==> src/rtl/alarm_scheduler.sv <==
// Buzzer arbiter for the frio/quente/falha alarms: fixed-priority grant,
// beep-burst sequencing and square-wave tone generation with per-source mute.
module alarm_scheduler #(
  parameter int TONE_DIV = 5_000_000,
  parameter int ON_CYC   = 12_500_000,
  parameter int OFF_CYC  = 12_500_000,
  parameter int GAP_CYC  = 50_000_000,
  parameter int N_FRIO   = 2,
  parameter int N_QUENTE = 4,
  parameter int CW       = 26
) (
  input  logic       clk,
  input  logic       rst,
  input  logic       req_frio,
  input  logic       req_quente,
  input  logic       req_falha,
  input  logic       ack,
  output logic       sinal,
  output logic [1:0] grant,
  output logic       ativo
);

  typedef enum logic [2:0] {IDLE, ON, OFF, GAP, CONT} state_t;

  localparam logic [CW-1:0] TONE_LAST = CW'(TONE_DIV - 1);
  localparam logic [CW-1:0] ON_LAST   = CW'(ON_CYC - 1);
  localparam logic [CW-1:0] OFF_LAST  = CW'(OFF_CYC - 1);
  localparam logic [CW-1:0] GAP_LAST  = CW'(GAP_CYC - 1);
  localparam logic [7:0]    NB_FRIO   = 8'(N_FRIO);
  localparam logic [7:0]    NB_QUENTE = 8'(N_QUENTE);

  state_t        state, state_d;
  logic [1:0]    grant_d;
  logic          sinal_d;
  logic [CW-1:0] timer, timer_d;
  logic [CW-1:0] tone_cnt, tone_d;
  logic [7:0]    beep_cnt, beep_d;
  logic [2:0]    mute, mute_d;

  logic [2:0]    req_v, ack_mask, elig;
  logic [1:0]    pick, launch_src;
  logic          granted_ok, launch;
  logic [7:0]    n_cur;

  // bit 0 = frio, bit 1 = quente, bit 2 = falha
  assign req_v = {req_falha, req_quente, req_frio};

  always_comb begin
    ack_mask = 3'b000;
    if (ack) begin
      case (grant)
        2'd1:    ack_mask = 3'b001;
        2'd2:    ack_mask = 3'b010;
        2'd3:    ack_mask = 3'b100;
        default: ack_mask = 3'b000;
      endcase
    end
  end

  // An ack in this cycle already removes its source from arbitration.
  assign elig   = req_v & ~mute & ~ack_mask;
  assign mute_d = (mute & req_v) | ack_mask;
  assign n_cur  = (grant == 2'd2) ? NB_QUENTE : NB_FRIO;

  always_comb begin
    if (elig[2])      pick = 2'd3;
    else if (elig[1]) pick = 2'd2;
    else if (elig[0]) pick = 2'd1;
    else              pick = 2'd0;
  end

  always_comb begin
    case (grant)
      2'd1:    granted_ok = elig[0];
      2'd2:    granted_ok = elig[1];
      2'd3:    granted_ok = elig[2];
      default: granted_ok = 1'b0;
    endcase
  end

  always_comb begin
    state_d    = state;
    grant_d    = grant;
    sinal_d    = sinal;
    timer_d    = timer;
    tone_d     = tone_cnt;
    beep_d     = beep_cnt;
    launch     = 1'b0;
    launch_src = pick;

    if (state != IDLE && !granted_ok) begin
      state_d = IDLE;
      grant_d = 2'd0;
      sinal_d = 1'b0;
      timer_d = '0;
      tone_d  = '0;
      beep_d  = '0;
    end else if ((grant == 2'd1 || grant == 2'd2) && elig[2]) begin
      launch     = 1'b1;
      launch_src = 2'd3;
    end else begin
      case (state)
        IDLE: launch = 1'b1;
        ON: begin
          if (tone_cnt == TONE_LAST) begin
            tone_d  = '0;
            sinal_d = ~sinal;
          end else begin
            tone_d = tone_cnt + 1'b1;
          end
          if (timer == ON_LAST) begin
            timer_d = '0;
            tone_d  = '0;
            sinal_d = 1'b0;
            state_d = (beep_cnt < n_cur) ? OFF : GAP;
          end else begin
            timer_d = timer + 1'b1;
          end
        end
        OFF: begin
          if (timer == OFF_LAST) begin
            timer_d = '0;
            tone_d  = '0;
            sinal_d = 1'b1;
            beep_d  = beep_cnt + 8'd1;
            state_d = ON;
          end else begin
            timer_d = timer + 1'b1;
          end
        end
        GAP: begin
          if (timer == GAP_LAST) launch = 1'b1;
          else                   timer_d = timer + 1'b1;
        end
        CONT: begin
          if (tone_cnt == TONE_LAST) begin
            tone_d  = '0;
            sinal_d = ~sinal;
          end else begin
            tone_d = tone_cnt + 1'b1;
          end
        end
        default: state_d = IDLE;
      endcase
    end

    // Start a fresh pattern for the winning source (or fall back to IDLE).
    if (launch) begin
      timer_d = '0;
      tone_d  = '0;
      grant_d = launch_src;
      case (launch_src)
        2'd3: begin
          state_d = CONT;
          sinal_d = 1'b1;
          beep_d  = '0;
        end
        2'd1, 2'd2: begin
          state_d = ON;
          sinal_d = 1'b1;
          beep_d  = 8'd1;
        end
        default: begin
          state_d = IDLE;
          sinal_d = 1'b0;
          beep_d  = '0;
        end
      endcase
    end
  end

  always_ff @(posedge clk or posedge rst) begin
    if (rst) begin
      state    <= IDLE;
      grant    <= 2'd0;
      ativo    <= 1'b0;
      sinal    <= 1'b0;
      timer    <= '0;
      tone_cnt <= '0;
      beep_cnt <= '0;
      mute     <= 3'b000;
    end else begin
      state    <= state_d;
      grant    <= grant_d;
      ativo    <= (grant_d != 2'd0);
      sinal    <= sinal_d;
      timer    <= timer_d;
      tone_cnt <= tone_d;
      beep_cnt <= beep_d;
      mute     <= mute_d;
    end
  end

endmodule

==> config.mk <==
export PLATFORM = ihp-sg13g2
export DESIGN_NAME = alarm_scheduler
export DESIGN_NICKNAME = d
export VERILOG_FILES = /design/src/rtl/alarm_scheduler.sv
export SDC_FILE = /design/constraint.sdc
export NUM_CORES = 1
export LEC_CHECK = 0
export BUFFER_PORTS_ARGS = -buffer_cell sg13g2_buf_2
export CAP_MARGIN = 5
export CORE_ASPECT_RATIO = 1.2
export CORE_MARGIN = 18
export CORE_UTILIZATION = 40
export DETAILED_ROUTE_END_ITERATION = 7
export GPL_TIMING_DRIVEN = 0
export HOLD_SLACK_MARGIN = 0.02
export PLACE_DENSITY = 0.67
export SYNTH_ARGS = -nofsm -noshare
export SYNTH_HDL_FRONTEND = slang
export SYNTH_SLANG_ARGS = --single-unit
export TNS_END_PERCENT = 5
==> constraint.sdc <==
create_clock -name clk -period 3.9 [get_ports clk]
set_input_delay 0.195 -clock clk [delete_from_list [all_inputs] [get_ports clk]]
set_output_delay 0.195 -clock clk [all_outputs]
set_load 0.05 [all_outputs]
# Word-level counts from Yosys, hierarchy flattened
# Cells that the tools add are included.
# word_totals
word_cells	106
reg_bits	70
out_inout_bits	4
input_bits	6
# op_classes
bitwise	7
reduce_logical	19
muxes	50
add_sub_neg	3
n_eq_ne	18
magnitude_cmp	1
# op_table
operator	count
two-way mux 26 bit	11
one-hot mux 26 bit (3 select lines)	1
adder 26 x 1 -> 26 bit, second input constant	2
one-hot mux 26 bit (2 select lines)	1
two-way mux 8 bit	5
equality test 26 x 23 -> 1 bit, second input constant	1
equality test 26 x 24 -> 1 bit, second input constant	1
equality test 26 bit, second input constant	1
two-way mux 3 bit	7
one-hot mux 3 bit (3 select lines)	2
two-way mux 1 bit	13
two-way mux 2 bit	6
inequality test 4 bit, second input constant	3
bitwise AND 3 bit	3
AND reduction 3 bit	3
nonzero test 3 bit	3
adder 8 x 1 -> 8 bit, second input constant	1
equality test 2 bit, second input constant	4
< comparator 8 x 3 -> 1 bit	1
equality test 3 x 2 -> 1 bit, second input constant	2
NOT 3 bit	2
one-hot mux 1 bit (3 select lines)	2
one-hot mux 3 bit (2 select lines)	1
OR reduction 3 bit	2
17 further kinds	20

# Logic depth before layout (Yosys ltp)
# Gate-level depths: netlist of the first run.
# depth
word_depth	14
mapped_depth	11
ltp_nobuf	7

# Worst setup path after synthesis of the first run
# OpenSTA, ideal clock, no wires.
# synth_path
path_kind	reg-to-reg
from	register grant[1]
to	register timer[13]
period_less_slack_ns	1.638
required_time_ns	3.779
arrival_ns	1.516
slack_ns	2.262
setup_ns	0.121
path_stages_with_launch	11
n_path_buf	4
cell_sequence	dfrbpq_1 buf_2 nor2b_1 a22oi_1 a221oi_1 and2_1 buf_2 nand2_1 buf_2 buf_2 nor2_1
# synth_between
elab_chain_cells	11
elab_cells_between_ends	20
classes_between	eq/ne: 5; mux: 7; bitwise: 2; reduce/logical: 6
# synth_rtl
element	line_no	source
start: declaration	19	output logic [1:0] grant,
start signal: assignment	184	grant <= grant_d;
equality test 2 bit, or another cell as far along	51, 73	
one-hot mux 3 bit (3 select lines)	51	case (grant)
two-way mux 3 bit	50	if (ack) begin
NOT 3 bit	61	assign elig = req_v & ~mute & ~ack_mask;
bitwise AND 3 bit	61	
one-hot mux 1 bit (3 select lines)	73	case (grant)
zero test 1 bit	91	if (state != IDLE && !granted_ok) begin
logical AND 1 bit	91	
two-way mux 1 bit	91	
inequality test 4 bit (no source line), or another cell as far along	n/a	
AND reduction 3 bit (no source line)	n/a	
end signal: assignment	187	timer <= timer_d;
end: declaration	35	logic [CW-1:0] timer, timer_d;
# Parallel ways exist; a longest one is shown, timed or not.
# A chain may end at the register's enable or synchronous reset.

# Final worst setup path of the first run
# layout_path
from	register state[2]
to	register tone_cnt[5]
# layout_between
elab_chain_cells	6
elab_cells_between_ends	18
classes_between	eq/ne: 6; mux: 7; reduce/logical: 5
# layout_rtl
element	line_no	source
start: declaration	32	state_t state, state_d;
start signal: assignment	183	state <= state_d;
equality test 3 x 2 -> 1 bit or zero test 3 bit (tied branches)	102	case (state)
one-hot mux 1 bit (2 select lines)	102	
two-way mux 1 bit	98	end else if ((grant == 2'd1 || grant == 2'd2) && elig[2]) begin
two-way mux 1 bit	91	
inequality test 4 bit (no source line), or another cell as far along	n/a	
AND reduction 3 bit (no source line)	n/a	
end signal: assignment	188	tone_cnt <= tone_d;
end: declaration	36	logic [CW-1:0] tone_cnt, tone_d;
# Parallel ways exist; a longest one is shown, timed or not. The select of a mux whose other input is x is not followed.

==> results.cfg, run 1 <==
[synthesis]
syn_nets = 455
synth_ff_type = dfrbpq_1
syn_inst = 449
syn-mean-instance-area_um2 = 15.95
ys_types = 34
yosys_warnings = 1
synth-seq-area-share_pct = 47.87
syn_area_um2 = 7163
yosys_register_bits = 70

[run]
cap_violations = 0

[drt]
wire_per_inst_um = 23.10
detail-route-antenna-nets = 0
vias_per_cell = 6.228
wl_metal3_mm = 4.455
wirelength_metal2_mm = 7.010
wl_metal4_um = 294
vias = 3170
first_iter_violations = 209
highest_layer = Metal4
wl_mm = 11.76
drc = 0
dr.pass1.iters = 4

[timing]
period_needed_ns = 2.019
rsz0062_at_grt = no
drv_fanout = 1
worst_pin_slew_ns = 0.3219
max_slew_margin_pct = 87.16
finalMaxSlewViolations = 0
fmax_ghz = 0.4952
setup_viol = 0
fin_crit_sh_pct = 51.78
finClkSkew_ns = 0.006633
finalHoldViolCount = 0
setup_tns_ns = 0

[pwr]
p_int_uw = 1753
swShare_pct = 20.77
power.share.clock_pct = 39.6
p_sw_uw = 459.7
seq_power_share_pct = 47.6
p_comb_share_pct = 12.7
power.density_nw_per_um2 = 269.2
p_leak_uw = 0.6174
ir_worst_vdd_uv = 5230

[finish]
layout-drive-gt1-share_pct = 8.644
antenna_cells = 0
utilization_pct = 46.94
area_growth_pct = 14.77
nets = 507

[die]
dieArea_um2 = 28880
pin_count = 10
start_util_pct = 40.90
rows = 38
die_y_um = 182.6
core_um2 = 17510
fp.dieW_um = 158.2
tapCellCount = 0

[cts]
clock_latency_ns = 0.29
cts-root-buf = buf_8
htree_num_levels = 4
numCtsBuffers = 17
cts_setup_buffers = 0
cts_resized = 0
clkSlewWorstSetupHoldPaths_ns = 0.03
clkSinkCount = 70
cts_hold_buf = 0
clockBufferDepth = 2
cts_tree = done

[critical_path]
worstPathArrival_ns = 2.18
end_kind = flip-flop
cp_cell_sequence = buf_1 > buf_1 > nand2b_1 > nor4_1 > a22oi_1 > o21ai_1 > buf_2 > buf_1 > buf_1 > buf_1 > nand3_1 > xor2_1 > nor2_1
critical_path_required_ns = 4.06
cp_slowest_stage_delay_ns = 0.19
cpMostUsedCell = buf_1
crit_path_max_fanout = 8
critPathLaunchType = flip-flop
cp_slowest_cell = buf_1
critPathKind = flip-flop to flip-flop

[grt]
overflow = 0
grt_pass1_wl_mm = 19.89
grt_usage_pct = 5.937
grt_start_max_net_pins = 17
antenna_found_initial = 0
first_global_vias = 3229

[place]
place_congestion = 0.4408
place_hpwl_mm = 8.951
port_buffers = 8

[outcome]
status = finished, violations left
violations = fanout limit

[min_path]
hold_class = input pin to flip-flop
-- layout by cell type, fill, tap and decap left out, types with 10 or more instances in the layout --
| master | count |
|---|---|
| nand4_1 | 22 |
| buf_16 | 16 |
| xor2_1 | 38 |
| xnor2_1 | 14 |
| a22oi_1 | 10 |
| dfrbpq_1 | 70 |
| nor2_1 | 68 |
| buf_2 | 16 |
| buf_1 | 40 |
| and2_1 | 12 |
| o21ai_1 | 15 |
| nand3_1 | 34 |
| nor3_1 | 11 |
| inv_1 | 29 |
| nand2_1 | 35 |
-- routing by layer --
metal | vias to the layer above | track usage (%)
Metal1 | 1696 | -
Metal2 | 1416 | 15.88
Metal3 | 58 | 8.548
Metal4 | 0 | 0
Metal5 | - | 0
-- worst max-delay path, delay by kind of cell, from the launching register on --
| family | cells | cell delay, ns |
|---|---|---|
| compound gates | 2 | 0.27 |
| buf+inv | 6 | 0.84 |
| xor+xnor | 1 | 0.13 |
| flops | 1 | 0.16 |
| simple gates | 4 | 0.49 |
-- cells in the mapped netlist, types with 10 or more instances --
cell	instances	area (µm²)
dfrbpq_1	70	3429
nor2_1	68	493.5
xor2_1	38	551.6
nand2_1	35	254.0
nand3_1	34	308.4
nand4_1	22	239.5
inv_1	19	103.4
buf_1	15	108.9
o21ai_1	15	136.1
xnor2_1	14	203.2
and2_1	12	108.9
nor3_1	11	99.79
a22oi_1	10	108.5
-- registers in the layout, indices dropped and copies added (netlist names) --
register and count:
ativo 1, beep_cnt 8, grant 2, mute 3
sinal 1, state 3, timer 26, tone_cnt 26
-- logic make-up after synthesis --
group           synth area share [%]
simple gates                   30.04
flops                          47.87
xor+xnor                       10.54
compound gates                 5.973
mux                           0.5319
buf+inv                        5.041
-- power groups by stage --
stage	combinational [µW]	sequential [µW]	clock [µW]
final	282	1050	877
after global routing	317	1060	920
after CTS	284	1050	891
after detailed placement	283	1060	0
after global placement	264	1060	0
after floorplan	171	1090	0
-- through the flow --
step                setup slack [ns]  hold slack [ns]  instance area, µm²  std cells  power [µW]
floorplan                      2.262           0.2682                7163        449        1263
global placement               1.761           0.2809                7236        457        1329
detailed placement             1.947           0.2866                7417        482        1345
CTS                            1.883          0.05572                8221        509        2228
global route                   1.676          0.05722                8221        509        2295
finish                         1.881          0.07152                8221        509        2213
-- area by class of cell --
| cell class | count | area (µm²) |
|---|---|---|
| Fill cell | 1042 | 9292 |
| Sequential cell | 70 | 3429 |
| Multi-Input combinational cell | 333 | 3373 |
| Clock buffer | 17 | 749.3 |
| Buffer | 27 | 257.6 |
| Timing Repair Buffer | 33 | 254.0 |
| Inverter | 19 | 103.4 |
| Clock inverter | 10 | 54.43 |
-- worst paths after layout --
path                            from      endpoint  slack [ns]  cells past startpoint
hold / removal             req_falha       mute[2]        0.07                      3
setup reg to reg            state[2]   tone_cnt[5]        1.88                     13
hold reg to reg              mute[2]       mute[2]        0.29                      2
min in group asynchronous        rst  tone_cnt[21]        0.41                      4
max in group asynchronous        rst   tone_cnt[3]        2.78                      7
setup / recovery            state[2]   tone_cnt[5]        1.88                     13
Note: power is estimated with default switching activity, not from simulation.
==> inputs of run 2 (changes only) <==
==> constraint.sdc (replaced) <==
create_clock -name clk -period 1.9 [get_ports clk]
set_input_delay 0.095 -clock clk [delete_from_list [all_inputs] [get_ports clk]]
set_output_delay 0.095 -clock clk [all_outputs]
set_load 0.05 [all_outputs]
==> run 2 against run 1 <==
Effect of this change: clock-buffer cell count unchanged; total power increased by 110%; hold slack got worse by 0.011 ns; the run still ends with fanout limit unresolved; sequential share of layout area down 0.60 points; first-iteration DRC count is 14% lower; sequential power is 110% higher.
==> results.cfg, run 2 (synthesized netlist as in run 1, its figures left out) <==
[timing]
setup_tns_ns = 0
finalMaxSlewViolations = 0
finalHoldViolCount = 0
setup_viol = 0
worst_hold_slack_ns = 0.06090
fin_crit_sh_pct = 94.52
max_slew_margin_pct = 87.47
period_needed_ns = 1.796
drv_fanout = 1
finClkSkew_ns = 0.006738
worst_pin_slew_ns = 0.3143
fmax_ghz = 0.5568
rsz0062_at_grt = yes

[critical_path]
end_kind = flip-flop
worstPathArrival_ns = 1.96
critPathLaunchType = flip-flop
cp_cell_sequence = buf_8 > or4_1 > nor4_2 > a22oi_1 > o21ai_1 > buf_2 > buf_2 > buf_2 > buf_4 > nand3_1 > xor2_1 > nor2_1
critPathKind = flip-flop to flip-flop
cpMostUsedCell = buf_2
crit_path_max_fanout = 8
critical_path_required_ns = 2.06
ff2ff_path_depth = 12
cp_slowest_cell = or4_1
cp_slowest_stage_delay_ns = 0.22

[finish]
layout-drive-gt1-share_pct = 10.66
area_growth_pct = 16.51
reg_top3 = timer x26, tone_cnt x26, beep_cnt x8
final-instance-count-excl-fill = 516
nets = 514
final_common_cell = dfrbpq_1
antenna_cells = 0
final_cell_mix = dfrbpq_1 (69), nor2_1 (68), buf_1 (39), xor2_1 (38), nand2_1 (35)
n_fill_cell = 1034
utilization_pct = 47.66

[grt]
grt_start_max_net_pins = 17
grt_usage_pct = 5.975
antenna_found_initial = 0
overflow = 0
grt_pass1_wl_mm = 20.00
first_global_vias = 3249

[cts]
clock_latency_ns = 0.29
clkSlewWorstSetupHoldPaths_ns = 0.03
numCtsBuffers = 17
cts-root-buf = buf_8
clockBufferDepth = 2
cts_tree = done
htree_num_levels = 4
clkSinkCount = 70

[die]
tapCellCount = 0
start_util_pct = 40.90
rows = 38
pin_count = 10
fp.dieW_um = 158.2
die_y_um = 182.6
dieArea_um2 = 28880
core_um2 = 17510

[outcome]
status = finished, violations left
violations = fanout limit

[pwr]
p_sw_uw = 958.5
power.share.clock_pct = 39.4
p_leak_uw = 0.6125
ir_worst_vdd_uv = 10580
p_comb_share_pct = 13.3
power.density_nw_per_um2 = 548.3
swShare_pct = 20.95
p_int_uw = 3617
seq_power_share_pct = 47.3

[run]
cap_violations = 0

[drt]
wl_mm = 12.03
first_iter_violations = 179
wire_per_inst_um = 23.32
vias = 3284
vias_per_cell = 6.364
dr.pass1.iters = 4
drc = 0
detail-route-antenna-nets = 0

[place]
place_congestion = 0.4408
place_hpwl_mm = 8.951
placedCellCount = 482
port_buffers = 8

[min_path]
hold_class = input pin to flip-flop
min_path_cells = 3
[run 2: cell count changes in the layout (fill, tap and decap cells not counted), sizes merged]
cell         delta
dlygate4sd3     +3
buf             +4
[run 2: cell type report]
class                   count  area, µm²  share of cell area (%)
clock inverters            10      54.43                  0.6522
clock buffers              17      749.3                   8.978
repair buffers             40      344.7                   4.130
flip-flops and latches     70       3431                   41.11
multi-input cells         333       3404                   40.78
plain buffers              27      259.5                   3.109
inverters                  19      103.4                   1.239
[run 2: per-layer routing]
layer / wire length, µm / track usage (%)
Metal4: 507 / 0
Metal5: 36 / 0
Metal2: 6942 / 15.93
Metal3: 4547 / 8.648
[run 2: worst max-delay path: cells and delay by family (launching register included)]
kind	cells	cell delay, ns
buffers and inverters	5	0.58
and+or+nand+nor	4	0.55
AOI/OAI and AO/OA	2	0.23
DFF	1	0.18
xor gates and xnor gates	1	0.13
[run 2: per-stage QoR]
| stage | setup WS [ns] | power, µW | instance area [µm²] |
|---|---|---|---|
| 2_1_floorplan | 0.2623 | 2593 | 7163 |
| 3_3_place_gp | -0.1392 | 2728 | 7236 |
| 3_5_place_dp | -0.05255 | 2760 | 7417 |
| 4_1_cts | 0.01785 | 4580 | 8288 |
| 5_1_grt | -0.03042 | 4748 | 8346 |
| 6_report | 0.1041 | 4576 | 8346 |
[run 2: power by group through the flow]
stage / Clock [µW] / Sequential (µW) / Combinational, µW
finish: 1800 / 2160 / 609
floorplan: 0 / 2240 / 350
global placement: 0 / 2190 / 543
detailed placement: 0 / 2180 / 581
CTS: 1830 / 2160 / 590
global route: 1890 / 2170 / 687
[run 2: what timing repair did]
action	in CTS	in global routing
endpoints found under the hold margin	3	0
pin swaps	1	3
hold buffers	3	0
gates resized for setup	2	10
endpoints found under the setup margin	24	35
setup buffers	2	2
[run 2: final timing paths]
| check | start | endpoint | slack [ns] |
|---|---|---|---|
| worst max-delay path | timer[5] | tone_cnt[5] | 0.10 |
| worst min-delay path | ack | mute[1] | 0.06 |
| worst max register to register | timer[5] | tone_cnt[5] | 0.10 |
| worst min register to register | mute[2] | mute[2] | 0.31 |
| max in group asynchronous | rst | tone_cnt[3] | 0.86 |
| min in group asynchronous | rst | tone_cnt[21] | 0.31 |
